### config.mk
export PLATFORM = asap7
export DESIGN_NAME = frame_parser_param
export DESIGN_NICKNAME = d
export VERILOG_FILES = /design/src/rtl/frame_parser_param.sv
export SDC_FILE = /design/constraint.sdc
export NUM_CORES = 1
export LEC_CHECK = 0
export BUFFER_PORTS_ARGS = -buffer_cell BUFx4_ASAP7_75t_R
export CORE_MARGIN = 1
export CORE_UTILIZATION = 55
export CORNER = WC
export CTS_BUF_LIST = BUFx8_ASAP7_75t_R
export CTS_CLUSTER_SIZE = 12
export DETAILED_ROUTE_END_ITERATION = 8
export PLACE_DENSITY = 0.88
export SLEW_MARGIN = 0
export SYNTH_ARGS = -nofsm -noshare
export SYNTH_HDL_FRONTEND = slang
export SYNTH_SLANG_ARGS = --single-unit
### constraint.sdc
# times in ps, capacitances in fF
create_clock -name clk_in -period 517 [get_ports clk_in]
set_input_delay 77.55 -clock clk_in [delete_from_list [all_inputs] [get_ports clk_in]]
set_output_delay 77.55 -clock clk_in [all_outputs]
set_load 2 [all_outputs]
### src/rtl/frame_parser_param.sv
// Streaming frame parser: header/channel/payload/CRC/tail framing with an on-the-fly
// CRC-16 check, length limits, a one-entry valid/ready output buffer and statistics.
module frame_parser_param #(
   parameter int unsigned DW        = 16,
   parameter int unsigned MAX_WORDS = 8,
   parameter int unsigned CH_W      = 8,
   parameter logic [15:0] HDR_WORD  = 16'hE0E0,
   parameter logic [15:0] TAIL_WORD = 16'h0E0E,
   parameter logic [15:0] CRC_POLY  = 16'h1021,
   parameter logic [15:0] CRC_INIT  = 16'hFFFF,
   parameter int unsigned LEN_W     = $clog2(MAX_WORDS + 1)
) (
   input  logic                    clk_in,
   input  logic                    rst,
   input  logic                    in_valid,
   input  logic [DW-1:0]           data_in,
   output logic                    out_valid,
   input  logic                    out_ready,
   output logic [MAX_WORDS*DW-1:0] out_data,
   output logic [CH_W-1:0]         out_ch,
   output logic [LEN_W-1:0]        out_len,
   output logic                    crc_err,
   output logic                    len_err,
   output logic                    ovf_err,
   output logic [15:0]             frame_cnt,
   output logic [15:0]             err_cnt
);

   localparam int unsigned   CNT_W = $clog2(MAX_WORDS + 2);
   localparam logic [DW-1:0] HDR   = DW'(HDR_WORD);
   localparam logic [DW-1:0] TAIL  = DW'(TAIL_WORD);

   typedef enum logic [2:0] {S_IDLE, S_HDR2, S_CHAN, S_DATA, S_TAIL2, S_CHECK} state_t;

   state_t                  state;
   logic [CNT_W-1:0]        count;
   logic [15:0]             crc;
   logic [DW-1:0]           pend;
   logic                    pend_vld;
   logic [MAX_WORDS*DW-1:0] store;
   logic [CH_W-1:0]         ch_q;
   logic [LEN_W-1:0]        len_q;
   logic                    ld_q;

   // MSB-first CRC-16 over one full word, no reflection, no final XOR
   function automatic logic [15:0] crc_step(input logic [15:0] c, input logic [DW-1:0] w);
      logic [15:0]   r;
      logic [DW-1:0] d;
      r = c;
      d = w;
      for (int i = 0; i < int'(DW); i++) begin
         if (r[15] ^ d[DW-1]) r = {r[14:0], 1'b0} ^ CRC_POLY;
         else                 r = {r[14:0], 1'b0};
         d = d << 1;
      end
      return r;
   endfunction

   always_ff @(posedge clk_in) begin
      if (rst) begin
         state     <= S_IDLE;
         count     <= '0;
         crc       <= CRC_INIT;
         pend      <= '0;
         pend_vld  <= 1'b0;
         store     <= '0;
         ch_q      <= '0;
         len_q     <= '0;
         ld_q      <= 1'b0;
         out_valid <= 1'b0;
         out_data  <= '0;
         out_ch    <= '0;
         out_len   <= '0;
         crc_err   <= 1'b0;
         len_err   <= 1'b0;
         ovf_err   <= 1'b0;
         frame_cnt <= '0;
         err_cnt   <= '0;
      end else begin
         crc_err <= 1'b0;
         len_err <= 1'b0;
         ovf_err <= 1'b0;
         ld_q    <= 1'b0;

         if (out_valid && out_ready) out_valid <= 1'b0;

         // Accepted frame lands in the buffer the cycle after CHECK
         if (ld_q) begin
            out_valid <= 1'b1;
            out_data  <= store;
            out_ch    <= ch_q;
            out_len   <= len_q;
            frame_cnt <= frame_cnt + 16'd1;
         end

         case (state)
            S_IDLE: begin
               if (in_valid && (data_in == HDR)) state <= S_HDR2;
            end
            S_HDR2: begin
               if (in_valid) state <= (data_in == HDR) ? S_CHAN : S_IDLE;
            end
            S_CHAN: begin
               if (in_valid) begin
                  ch_q     <= data_in[CH_W-1:0];
                  count    <= '0;
                  pend_vld <= 1'b0;
                  store    <= '0;
                  crc      <= CRC_INIT;
                  state    <= S_DATA;
               end
            end
            S_DATA: begin
               if (in_valid) begin
                  if (data_in == TAIL) begin
                     if (count <= CNT_W'(1)) begin
                        len_err <= 1'b1;
                        err_cnt <= err_cnt + 16'd1;
                        state   <= S_IDLE;
                     end else begin
                        len_q <= LEN_W'(count - CNT_W'(1));
                        state <= S_TAIL2;
                     end
                  end else if (count == CNT_W'(MAX_WORDS + 1)) begin
                     len_err <= 1'b1;
                     err_cnt <= err_cnt + 16'd1;
                     state   <= S_IDLE;
                  end else begin
                     // The newest word is held back: at the tail it is the CRC field
                     if (pend_vld) begin
                        crc <= crc_step(crc, pend);
                        for (int k = 0; k < int'(MAX_WORDS); k++) begin
                           if (count == CNT_W'(k + 1)) store[k*DW +: DW] <= pend;
                        end
                     end
                     pend     <= data_in;
                     pend_vld <= 1'b1;
                     count    <= count + CNT_W'(1);
                  end
               end
            end
            S_TAIL2: begin
               if (in_valid) state <= (data_in == TAIL) ? S_CHECK : S_IDLE;
            end
            S_CHECK: begin
               if (pend != DW'(crc)) begin
                  crc_err <= 1'b1;
                  err_cnt <= err_cnt + 16'd1;
               end else if (!out_valid || out_ready) begin
                  ld_q <= 1'b1;
               end else begin
                  ovf_err <= 1'b1;
                  err_cnt <= err_cnt + 16'd1;
               end
               state <= S_IDLE;
            end
            default: state <= S_IDLE;
         endcase
      end
   end

endmodule
==> results of run 1 <==
## stage by stage
step	util	instance area [um^2]	setup TNS, ps	std cells
2_1_floorplan	-	244	-60.9	2010
3_3_place_gp	0.565	246	-806	2035
3_5_place_dp	0.565	246	-1586	2035
4_1_cts	0.588	256	0	2110
5_1_grt	0.588	256	-1.92	2112
6_report	0.588	256	0	2112
## cell usage in the layout, fill, tap and decap left out, types with 7 or more instances in the layout
master	netlist	final
NAND2x1_ASAP7_75t_R	310	310
OA21x2_ASAP7_75t_R	10	10
BUFx3_ASAP7_75t_R	3	10
AO21x1_ASAP7_75t_R	30	22
BUFx8_ASAP7_75t_R	0	51
OR2x2_ASAP7_75t_R	14	14
AND3x1_ASAP7_75t_R	24	24
AO21x2_ASAP7_75t_R	0	8
OR4x1_ASAP7_75t_R	15	15
BUFx6f_ASAP7_75t_R	0	24
NOR2x1_ASAP7_75t_R	26	26
BUFx2_ASAP7_75t_R	414	58
AO22x1_ASAP7_75t_R	7	7
DFFHQNx1_ASAP7_75t_R	357	356
BUFx4_ASAP7_75t_R	0	195
AND4x1_ASAP7_75t_R	9	9
OAI21x1_ASAP7_75t_R	18	18
OA211x2_ASAP7_75t_R	304	304
INVx1_ASAP7_75t_R	348	366
AND2x2_ASAP7_75t_R	10	9
AOI21x1_ASAP7_75t_R	8	8
OR3x1_ASAP7_75t_R	28	28
XNOR2x2_ASAP7_75t_R	52	52
AOI22x1_ASAP7_75t_R	9	9
## cells by family (layout without fill, tap and decap cells)
kind of cell    after synthesis  after routing  synth area share
flops                       357            357             0.429
compound gates              390            390             0.186
simple gates                445            445             0.163
xor+xnor                     53             53            0.0350
buf+inv                     765            713             0.188
## routing by layer
metal / global-route usage / up-vias / part of all wire
M1: - / 5971 / -
M2: 0.222 / 8039 / 0.37
M3: 0.217 / 799 / 0.51
M4: 0.0299 / 170 / 0.083
M5: 0.0188 / 0 / 0.027
M6: 0 / 0 / 0
M7: 0 / - / 0
## worst max-delay path by stage
stage	startpoint	end	slack (ps)
after CTS	ld_q$_SDFF_PP0_	frame_cnt[14]$_SDFFE_PP0P_	0.03
after floorplan	frame_cnt[0]$_SDFFE_PP0P_	frame_cnt[15]$_SDFFE_PP0P_	-48
after global placement	data_in[12]	err_cnt[15]$_SDFFE_PP0P_	-19
after global routing	ld_q$_SDFF_PP0_	frame_cnt[14]$_SDFFE_PP0P_	-1
final	ld_q$_SDFF_PP0_	frame_cnt[14]$_SDFFE_PP0P_	7
after detailed placement	data_in[12]	err_cnt[15]$_SDFFE_PP0P_	-24
## repair_timing
action / CTS / global route
setup buffers: 0 / 2
gates resized for setup: 0 / 1
setup endpoints to repair: 0 / 8
hold buffers: 0 / 0
## power by group through the flow
| stage | clock network, W | logic [W] | registers, W |
|---|---|---|---|
| 6_report | 0.000486 | 0.0000198 | 0.000646 |
| 3_3_place_gp | 0 | 0.0000195 | 0.000667 |
| 5_1_grt | 0.000512 | 0.0000206 | 0.000645 |
| 4_1_cts | 0.000490 | 0.0000197 | 0.000646 |
| 3_5_place_dp | 0 | 0.0000197 | 0.000667 |
| 2_1_floorplan | 0 | 0.0000144 | 0.000667 |
## registers in the layout, summed over array words and instances, names as in the netlist
signal / count
out_data: 128
store: 128
crc: 16
err_cnt: 16
frame_cnt: 16
pend: 16
ch_q: 8
out_ch: 8
count: 4
len_q: 4
out_len: 4
state: 3
crc_err: 1
ld_q: 1
len_err: 1
out_valid: 1
ovf_err: 1
pend_vld: 1
## worst min-delay path, stage by stage
cell and delay, ps:
BUFx4_ASAP7_75t_R 27, OR2x2_ASAP7_75t_R 33, AOI21x1_ASAP7_75t_R 15
## cell type report
| cell class | instances | area, um^2 | area share |
|---|---|---|---|
| well taps | 154 | 4.49 | 0.0175 |
| clock buffers | 51 | 8.92 | 0.0348 |
| repair buffers | 290 | 28.9 | 0.113 |
| inverters | 348 | 15.3 | 0.0596 |
| multi-input cells | 888 | 93.3 | 0.364 |
| clock inverters | 24 | 1.14 | 0.00444 |
| flip-flops and latches | 357 | 104 | 0.407 |
==> summary by stage, run 1 <==
Synth
The dominant cell by count in the synthesized netlist is BUFx2_ASAP7_75t_R. Synthesis handed over a netlist of 2010 instances. The number of warnings printed during yosys synthesis is 1. The synthesized netlist contains 28 unique library cells.

The area of the mapped netlist is 243 um^2. The portion of the post-synthesis area used by sequential elements is 0.429. Counting instances in the post-synthesis netlist gives the leading cell types as 414 x BUFx2_ASAP7_75t_R, 357 x DFFHQNx1_ASAP7_75t_R, 348 x INVx1_ASAP7_75t_R. The share of flip-flops with an asynchronous set or reset after synthesis is 0. The primary flip-flop cell chosen by synthesis mapping is DFFHQNx1_ASAP7_75t_R. The average instance in the mapped netlist occupies around 0.12 um^2. The synthesis-stage register bit count is 357. When the netlist entered floorplanning its net count stood at 2030. The largest area contributor in the netlist is DFFHQNx1_ASAP7_75t_R. In the post-synthesis netlist, the biggest area contributors are DFFHQNx1_ASAP7_75t_R 43%, OA211x2_ASAP7_75t_R 15%, BUFx2_ASAP7_75t_R 12%. The top-area cell type share of the netlist area is 0.429.

Cells and area
The number of antenna diodes is 0. The fill cell instance count of the final layout is 1966. After the last flow step, the layout net total stands at 1948.

The layout cell share with drive strength beyond 1 is 0.383. From synthesis to final layout, the design area changed by 5.44%.

Timing
The final number of hold-violating endpoints was 0. Across the routed clock network, the largest skew measured is 7.93 ps. The final hold slack is 16.0 ps. The maximum clock rate is 1.96 GHz. Of the available clock period, the critical path in the final layout requires 0.987. After layout, the minimum clock period comes to 510 ps. Setup repair after global routing could not meet its margin everywhere.

The final number of max-transition violations is 0. The post-route worst setup slack is 6.79 ps. Setup violations remaining at the end of the flow were counted as 0.

For the pin with the worst max-slew slack, the measured transition is around 260 ps. Headroom to the max-slew limit came out at 0.178.

CTS
The clock tree root driver cell is BUFx8_ASAP7_75t_R. The CTS buffer count is 43. The H-tree was split into 2 levels. For the worst-skew pair, the clock arrives at the later sink with an insertion delay of 120 ps. Clock-pin slew was measured on the worst setup and hold paths at 22 ps. The total clock sinks is around 360. The longest clock path from root to sink contains 3 buffers. TritonCTS built the clock tree.

Setup path
The internal reg-to-reg setup slack is 7 ps. The worst register-to-register path begins at ld_q$_SDFF_PP0_. Along the worst path, the maximum fanout reaches 3. For this run, the slowest stage of the critical path takes about 110 ps. The kind of cell adding the most delay to the critical path is simple AND/OR/NAND/NOR gates.

In this run the number of cells on the critical path is 8. The highest-delay cell along the critical path is DFFHQNx3_ASAP7_75t_R. The signal on the critical path passes through OR5x1 > OR4x1 > OR4x1 > OR3x1 > OR3x1 > BUFx3 > OAI21x1 > AOI21x1. The worst setup path is of the reg -> reg kind.

The data arrival time of the critical path is 621 ps. The capturing point of the worst reg2reg path is frame_cnt[14]$_SDFFE_PP0P_. The required time at the worst-slack endpoint is 627 ps. The type of origin of the critical path is a flip-flop. Measured in cells, the most critical reg-to-reg path has a length of 8. The nature of the critical path endpoint is a flip-flop. Together, buffers and inverters on the worst path number 1.

Power and ir drop
The internal portion of the total power is 0.000917 W. The areal power density over the cells is 4500 mW/mm^2. The net switching fraction of the power is 0.200. The peak supply drop is 2.07 mV. The share of power burned in the clock network is 0.422. The total power of the final layout is approximately 0.0012 W. The share of power burned in registers is 0.561. In this run the power spent charging and discharging nets is 0.000230 W. The portion of total power attributed to combinational logic is 0.017. The leakage power total is slightly above 4000 nW.

Routing
The detailed router's first-iteration violation count is around 540. The detail route stage leaves a number of antenna-violating nets equal to 0. The number of DRC violations after detailed routing is 0. The average routed wire per standard cell is 2.13 um. The detailed-router iteration count before antenna repair is 4. The total via count in the routed design is around 15000.

The total routed wirelength is 4500 um. The via-per-instance ratio is 7.09. The detailed router put a total of about 1700 um of wire on M2. The amount of wire on M3 after detailed routing is 2310 um. The sum of M4 wire segment lengths after detailed routing is 375 um.

Hold path
The startpoint of the tightest hold check path is out_ready. The class of the tightest hold or removal check is in -> reg. The worst hold path terminates at out_valid$_SDFFE_PP0P_. The worst hold path was traced through 3 stages.

GRT
In the global route stage, overall resource usage came out at 0.101. Entering global routing, the biggest net connects 95 pins. The via count of the first global-routing pass came to 13891. The first global-routing pass estimated 6970 um of wire. For this run the aggregate overflow at the end of global routing stands at 0.

Place
The congestion estimate from routability-driven global placement came to 0.559. The count of buffers inserted at the top-level ports is just under 200. The wire-length estimate of the detail-placed layout is 3160 um. The setup slack at placement is -23.5 ps.

Floorplanning
The floorplan row count is 77. The core box area is 436 um^2. The die is 23.0 um tall. During I/O placement, the number of pins put on the boundary was 196. The die is 23.0 um wide.

The initial utilization of the core area, before any placement, comes to 0.558. The die outline area is 530 um^2.

Job
Across the run, the number of max-cap violations was 0.

Run status
The flow ran to the end, and the final reports show no timing, DRC or antenna violations.
Note: power is estimated with default switching activity, not from simulation.
==> inputs of run 2 (changes only) <==
CAP_MARGIN = 20   (was default)
clock period = 439 ps   (was 517 ps; I/O delays follow)
==> run 2 against run 1 <==
  * The run now ends with setup timing unresolved
  * Core utilization up 3.3 points
  * Sequential share of layout area shrank 2.2 points
  * Sequential power rose by 18%
  * Clock skew grew 0.67 ps
  * Clock power is 21% higher
  * Worst hold slack lost 4.6 ps
  * Global-route usage up 0.54 points
  * First-iteration DRC count shrank 25%
  * Clock-buffer cell count up 2
  * Critical path type unchanged
==> summary by stage, run 2 (synthesized netlist as in run 1, its figures left out) <==
Setup path
The combined buffer and inverter count along the critical path was 3 (+2). The required time at the worst-slack endpoint was 550 ps (-77 ps). The maximum cell stage delay along the critical path is 99 ps (-11 ps). The highest-delay cell along the critical path is DFFHQNx1_ASAP7_75t_R. The data arrival time of the critical path was 613 ps (-7 ps). The largest fanout of any net on the critical path is 8 (+5). The cell repeated most along the worst path is BUFx6f_ASAP7_75t_R. The depth of the worst register-to-register path is 9 (+1). STA classifies the critical path endpoint as a flip-flop. The capturing point of the worst reg2reg path is store[3]$_SDFFE_PP0P_. The kind of cell adding the most delay to the critical path is compound AO/OA/AOI/OAI gates.

The worst register-to-register path begins at count[2]$_SDFFE_PP0P_. The critical path goes through INVx3 > OR4x1 > OA31x2 > AOI22x1 > BUFx6f > AO21x2 > BUFx6f > NAND2x1 > OA211x2. The category of the critical setup timing path is reg -> reg.

The type of origin of the critical path is a flip-flop. The internal reg-to-reg setup slack is -63 ps (-70 ps).

Cells and area
The layout cell share with drive strength beyond 1 was 0.430 (+0.0470). The final instance area was 271 um^2 (+5.6%). The net count reported at finish was 2071 (+6.3%). In the final layout, the registers with the most flip-flops are out_data x128, store x128. The utilization of the core after routing is 0.621 (+0.0330). The most common library cell in the layout ignoring fill and taps is INVx1_ASAP7_75t_R. The number of antenna diodes is 0 (unchanged). Leaving out fill and tap cells, the most frequent cells in the layout are 360 x INVx1_ASAP7_75t_R, 356 x DFFHQNx1_ASAP7_75t_R, 309 x NAND2x1_ASAP7_75t_R. The fill cell instance count of the final layout is 2000 (+1.7%). The area growth from synthesis to layout is 11.3%.

Power and ir drop
The areal power density over the cells came to 5070 mW/mm^2 (+13%). The leakage power total is 4580 nW (+10%). The total power of the final layout is 0.00137 W (+19%). The peak supply drop is 2.38 mV (+15%).

Floorplanning
The width of the chip is 23.0 um (unchanged). The floorplan row count is 77 (unchanged). The boundary pin count is 196 (unchanged). The initial core utilization is 0.558 (unchanged). The die outline area is 530 um^2 (unchanged). The vertical extent of the die is 23.0 um (unchanged).

The core box area is 436 um^2 (unchanged).

Hold path
The path with the worst hold slack has its endpoint at pend[14]$_SDFFE_PP0P_. The worst hold path depth is 2 (-1). The class of the tightest hold or removal check is in -> reg. The startpoint of the tightest hold check path is data_in[14].

Run status
The run finished, with violations left. The final reports fail on setup timing.

Place
The total cell area at the placement stage is 254 um^2 (+3.4%). The last weighted congestion value of the routability-driven placer is 0.562 (+0.43%). The post-detailed-placement half-perimeter wirelength is 3260 um (+3.3%). The count of buffers inserted at the top-level ports came to 195 (unchanged).

Timing
The final number of hold-violating endpoints is 0 (unchanged). The final total negative setup slack came to -9017 ps (-9017 ps). The maximum clock rate came to 1.99 GHz (+1.6%). The clock skew after layout is 8.60 ps (+0.667 ps). The final number of max-transition violations is 0 (unchanged). The fraction of the cycle the final worst path needs is 1.14 (+0.157). The final critical delay including setup and external delays came to 502 ps (-7.87 ps). Setup repair after global routing could not meet its margin everywhere. The actual transition at the worst max-transition pin is 207 ps (-56.0 ps). The worst slew margin relative to its limit was 0.353 (+0.175).

The post-route worst setup slack is -63.3 ps (-70.1 ps). The final hold slack is 11.4 ps (-4.56 ps). The final count of negative-setup-slack endpoints was 191 (+191).

Routing
The final antenna-violating net count is 0 (unchanged). The detailed router's first-iteration violation count is 407 (-25%). The detailed-router iteration count before antenna repair is 4 (unchanged). The amount of wire on M3 after detailed routing was 2410 um (+4.3%). The total routed wirelength is 4790 um (+6.4%). The via-per-instance ratio is 7.09 (about the same). The total via count in the routed design is 15851 (+5.8%). The sum of M4 wire segment lengths after detailed routing is 489 um (+30%). The number of DRC violations after detailed routing is 0 (unchanged). The length of routed wiring on M2 is 1710 um (+1.6%). The average routed wire per standard cell is 2.14 um (+0.52%).

GRT
The wire length of the first global-routing pass came to 7410 um (+6.3%). The overflow left after global routing is 0 (unchanged). The via count of the first global-routing pass came to 14763 (+6.3%). The maximum number of pins on one net before global-route repair is 88 (-7.4%). The global-route track usage on M3 is 0.222 (+0.00538).

The total routing resource utilization after global routing came to 0.106 (+0.00539). The most crowded layer after global routing is M2. The global routing usage on M4 is 0.0276 (-0.00226). The M2 capacity usage during global routing is 0.240 (+0.0178).

CTS
The clock input transition at the sequential cells of the worst setup and hold paths is 23 ps (about the same). The deepest level of the CTS H-tree came to 2 (unchanged). The CTS buffer count was 42 (-2.3%). The tree is rooted in a BUFx8_ASAP7_75t_R. The number of buffers on the longest clock path is 3 (unchanged).

The insertion delay of the later-clocked pin in the worst-skew pair was 121 ps (about the same). The clock tree from TritonCTS is done. The total clock sinks was 357 (unchanged).

Job
The number of violations of the max-capacitance limit is 0 (unchanged).
run 2: final cells by class:
| type | count | area, um^2 | area share |
|---|---|---|---|
| clock buffers | 53 | 9.27 | 0.0343 |
| well taps | 154 | 4.49 | 0.0166 |
| repair buffers | 411 | 41.5 | 0.153 |
| multi-input cells | 891 | 94.8 | 0.350 |
| inverters | 348 | 15.3 | 0.0566 |
| flip-flops and latches | 357 | 104 | 0.385 |
| clock inverters | 21 | 1.02 | 0.00377 |
run 2: report_power, final:
group	switching, W	internal, W
combinational	0.0000148	0.00000814
sequential	0.0000000000230	0.000759
clock	0.000260	0.000326
run 2: worst reg2reg max path, stage delays in order, from the launching register on:
cell and delay, ps:
DFFHQNx1_ASAP7_75t_R 99, INVx3_ASAP7_75t_R 18, OR4x1_ASAP7_75t_R 72, OA31x2_ASAP7_75t_R 60, AOI22x1_ASAP7_75t_R 40, BUFx6f_ASAP7_75t_R 40, AO21x2_ASAP7_75t_R 45, BUFx6f_ASAP7_75t_R 44
NAND2x1_ASAP7_75t_R 19, OA211x2_ASAP7_75t_R 55
run 2: worst max path at each step:
| stage | from | end | slack [ps] | cells after the start |
|---|---|---|---|---|
| after global routing | ld_q$_SDFF_PP0_ | frame_cnt[14]$_SDFFE_PP0P_ | -74 | 8 |
| after detailed placement | data_in[12] | err_cnt[15]$_SDFFE_PP0P_ | -77 | 8 |
| after CTS | ld_q$_SDFF_PP0_ | frame_cnt[14]$_SDFFE_PP0P_ | -62 | 8 |
| final | count[2]$_SDFFE_PP0P_ | store[3]$_SDFFE_PP0P_ | -63 | 9 |
| after global placement | data_in[12] | err_cnt[15]$_SDFFE_PP0P_ | -75 | 8 |
| after floorplan | frame_cnt[0]$_SDFFE_PP0P_ | frame_cnt[15]$_SDFFE_PP0P_ | -126 | 7 |
run 2: through the flow:
stage | instances | worst slack (ps)
finish | 2235 | -63.3
global route | 2235 | -73.9
CTS | 2226 | -62.4
detailed placement | 2123 | -77.4
global placement | 2123 | -74.6
floorplan | 2010 | -126
run 2: per-layer routing:
layer / up-vias / part of all wire
M1: 6219 / -
M2: 8451 / 0.36
M3: 994 / 0.50
M4: 187 / 0.10
M5: 0 / 0.036
M6: 0 / 0
M7: - / 0
run 2: what timing repair did:
item                       in CTS  in global routing
hold endpoints to repair        1                  2
setup endpoints to repair     259                265
pin swaps                      26                 11
cloned                         18                  2
resized for setup              51                 23
hold buffers                    1                  2
setup buffers                  10                  6
==> inputs of run 3 (changes only) <==
ABC_AREA = 1   (was default)
CORE_UTILIZATION = 54   (was 55)
CTS_BUF_LIST = default   (was BUFx8_ASAP7_75t_R)
PLACE_DENSITY = 0.87   (was 0.88)
==> run 3 against run 2 <==
  * The flow still finishes with violations (setup timing)
  * Largest cell class is now multi-input gates
  * Non-clock buffer count down 16
  * Cell count rose by 6.8%
  * Critical endpoint is now store[0]$_SDFFE_PP0P_
  * Core utilization is 3.6 points higher
==> summary by stage, run 3 <==
Run status
The run finished, with violations left. The checks that failed: setup timing.

Cells and area
The layout cell share with drive strength beyond 1 is 0.358 (-0.0719). The net count reported at finish was 2220 (+7.2%). The most common library cell in the layout ignoring fill and taps is DFFHQNx1_ASAP7_75t_R. In the layout the commonest cells are 356 x DFFHQNx1_ASAP7_75t_R, 217 x INVx1_ASAP7_75t_R, 211 x NOR2x1_ASAP7_75t_R. The number of antenna diodes is 0 (unchanged). The area growth from synthesis to layout is 20.4%. In the final layout, the registers with the most flip-flops are out_data x128, store x128.

The fill cell instance count of the final layout was 2058 (+2.9%). The flip-flop and latch area is 104 um^2 (unchanged). The multi-input gate area in the final layout was 123 um^2 (+30%).

The utilization of the core after routing came to 0.657 (+0.0365).

Synth
The number of warnings printed during yosys synthesis is 1 (unchanged). The number of unique standard cell types used by synthesis is 27 (-3.6%). The number of instances in the synthesized netlist is 1880 (-6.5%). The synthesized netlist net count is 1900 (-6.4%). The xor/xnor cell area share of the yosys netlist is 0.0376 (+0.00258). The simple logic cell fraction of the synthesized area is 0.186 (+0.0227). The portion of the post-synthesis area used by sequential elements was 0.428 (-0.000719).

The combinational family with the most area after synthesis is compound AO/OA/AOI/OAI gates. After synthesis, the cell types taking the most area are DFFHQNx1_ASAP7_75t_R 43%, AOI21x1_ASAP7_75t_R 9.3%, OAI21x1_ASAP7_75t_R 9.0%. The share of flip-flops with an asynchronous set or reset after synthesis is 0 (unchanged). The most used flip-flop cell after synthesis is DFFHQNx1_ASAP7_75t_R. The area of the mapped netlist is 243 um^2 (+0.17%). The synthesis-stage register bit count was 357 (unchanged).

The largest area contributor in the netlist is DFFHQNx1_ASAP7_75t_R. The mean cell area of the mapped netlist is 0.129 um^2 (+7.1%). Ranked by instance count, the synthesized netlist is headed by 357 x DFFHQNx1_ASAP7_75t_R, 226 x INVx1_ASAP7_75t_R, 226 x NOR2x1_ASAP7_75t_R. The area share of fa/ha/maj cells after synthesis is 0 (unchanged).

The top-area cell type share of the netlist area was 0.428 (-0.000719). Among all cell types in the netlist, the one instantiated most often is DFFHQNx1_ASAP7_75t_R. The synthesized-area fraction occupied by ao, oa, aoi and oai cells is 0.270 (+0.0845).

CTS
The number of buffers on the longest clock path is 3 (unchanged). The total clock sinks came to 357 (unchanged). The clock input transition at the sequential cells of the worst setup and hold paths was 24 ps (about the same). TritonCTS built the clock tree. The insertion delay of the later-clocked pin in the worst-skew pair is 148 ps (+28 ps).

The CTS buffer count is 43 (+2.4%). The root buffer cell chosen for the clock tree is BUFx4_ASAP7_75t_R. The deepest level of the CTS H-tree is 2 (unchanged).

GRT
The wire length of the first global-routing pass is 7950 um (+7.4%). The total routing resource utilization after global routing was 0.113 (+0.00655). The maximum number of pins on one net before global-route repair came to 82 (-6.8%). The via count of the first global-routing pass is 15672 (+6.2%). The overflow left after global routing is 0 (unchanged).

Timing
The final hold slack came to 16.0 ps (+4.59 ps). The actual transition at the worst max-transition pin is 234 ps (+26.7 ps). The clock skew after layout came to 10.3 ps (+1.65 ps). The final count of negative-setup-slack endpoints is 143 (-25%).

The worst slew margin relative to its limit is 0.269 (-0.0833). The final number of hold-violating endpoints is 0 (unchanged). The final critical delay including setup and external delays is 459 ps (-43.4 ps). The maximum clock rate is 2.18 GHz (+9.5%). Setup repair after global routing could not meet its margin everywhere. The post-route worst setup slack was -19.9 ps (+43.4 ps). The fraction of the cycle the final worst path needs is 1.05 (-0.0990). The final number of max-transition violations was 0 (unchanged).

Floorplanning
The initial core utilization is 0.546 (-0.0119). The width of the chip is 23.2 um (+0.92%). The core box area came to 446 um^2 (+2.3%). The vertical extent of the die is 23.2 um (+0.92%).

The boundary pin count came to 196 (unchanged). The floorplan row count was 78 (+1.3%). The die outline area is 540 um^2 (+1.9%).

Hold path
The min-delay analysis places its worst path in the category in -> reg.

Routing
The via-per-instance ratio was 6.90 (-2.7%). The total via count in the routed design is 16466 (+3.9%). The average routed wire per standard cell is 2.13 um (-0.54%).

The total routed wirelength is 5090 um (+6.2%). The amount of wire on M3 after detailed routing is 2550 um (+5.7%). The length of routed wiring on M2 was 1860 um (+8.6%). The final antenna-violating net count is 0 (unchanged). The detailed router's first-iteration violation count is 313 (-23%). The number of DRC violations after detailed routing is 0 (unchanged). The sum of M4 wire segment lengths after detailed routing was 532 um (+8.8%). The detailed-router iteration count before antenna repair was 5 (+1).

Place
The post-detailed-placement half-perimeter wirelength is 3550 um (+8.9%). The count of buffers inserted at the top-level ports is 195 (unchanged). The last weighted congestion value of the routability-driven placer came to 0.585 (+4.2%).

Setup path
By startpoint and endpoint, the worst setup path is classified as reg -> reg. STA classifies the critical path endpoint as a flip-flop. The worst setup path is launched from a flip-flop. The largest fanout of any net on the critical path is 8 (unchanged). The required time at the worst-slack endpoint is 561 ps (+11 ps). The data arrival time of the critical path is 581 ps (-33 ps).

Power and ir drop
The leakage power total is 4630 nW (+0.99%). The peak supply drop is 3.33 mV (+40%). The areal power density over the cells was 4990 mW/mm^2 (-1.7%). The total power of the final layout was 0.00146 W (+6.5%).

Job
The number of violations of the max-capacitance limit is 0 (unchanged).
[run 3: cell type report]
cell class | instances | area share
tap | 156 | 0.0155
timing repair buffer | 395 | 0.136
multi-input combinational | 1175 | 0.420
clock buffer | 74 | 0.0380
clock inverter | 2 | 0.000497
sequential | 357 | 0.355
inverter | 228 | 0.0350
[run 3: worst paths after layout]
check	from	endpoint	slack, ps	cells past startpoint
setup reg to reg	count[3]$_SDFFE_PP0P_	store[0]$_SDFFE_PP0P_	-20	10
hold reg to reg	out_data[11]$_SDFFE_PP0P_	out_data[11]$_SDFFE_PP0P_	77	1
hold / removal	data_in[12]	pend[12]$_SDFFE_PP0P_	16	5
setup / recovery	count[3]$_SDFFE_PP0P_	store[0]$_SDFFE_PP0P_	-20	10
[run 3: cells by family after synthesis]
group                     after synthesis
AOI/OAI and AO/OA                     612
and+or+nand+nor                       506
buffers and inverters                 348
DFF                                   357
xor gates and xnor gates               57
[run 3: report_power, final]
group	switching [W]	leakage (nW)	total (W)	internal [W]
registers	0.0000000000535	907	0.000760	0.000759
logic	0.0000356	3520	0.0000668	0.0000276
clock network	0.000267	206	0.000636	0.000369
total	0.000302	4630	0.00146	0.00116
[run 3: per-stage QoR]
step | setup WS [ps] | instance area (um^2) | cells | TNS, ps
global route | -28.0 | 293 | 2387 | -3062
finish | -19.9 | 293 | 2387 | -1896
CTS | -5.50 | 290 | 2374 | -26.1
detailed placement | -28.9 | 274 | 2255 | -3296
global placement | -25.2 | 274 | 2255 | -2815
floorplan | -55.8 | 246 | 1880 | -5225
[run 3: routing by layer]
| layer | track usage | up-vias | share of wire |
|---|---|---|---|
| M5 | 0.0217 | 2 | 0.028 |
| M4 | 0.0326 | 171 | 0.10 |
| M1 | - | 6639 | - |
| M6 | 0 | 0 | 0 |
| M7 | 0 | - | 0 |
| M2 | 0.254 | 8748 | 0.37 |
| M3 | 0.238 | 906 | 0.50 |
[run 3: critical path, cell delays in order, from the launching register on]
cell	delay (ps)
DFFHQNx1_ASAP7_75t_R	89
INVx2_ASAP7_75t_R	22
AND4x2_ASAP7_75t_R	62
AOI21x1_ASAP7_75t_R	23
OAI21x1_ASAP7_75t_R	36
AOI21x1_ASAP7_75t_R	30
BUFx6f_ASAP7_75t_R	42
NAND2x2_ASAP7_75t_R	39
BUFx6f_ASAP7_75t_R	44
OAI21x1_ASAP7_75t_R	18
NOR2x1_ASAP7_75t_R	20
[run 3: timing repair]
item	CTS	global route
gates cloned	15	3
pin swaps	14	34
gates resized for setup	50	46
setup endpoints to repair	152	167
hold buffers	15	1
setup buffers	14	10
endpoints found under the hold margin	30	1
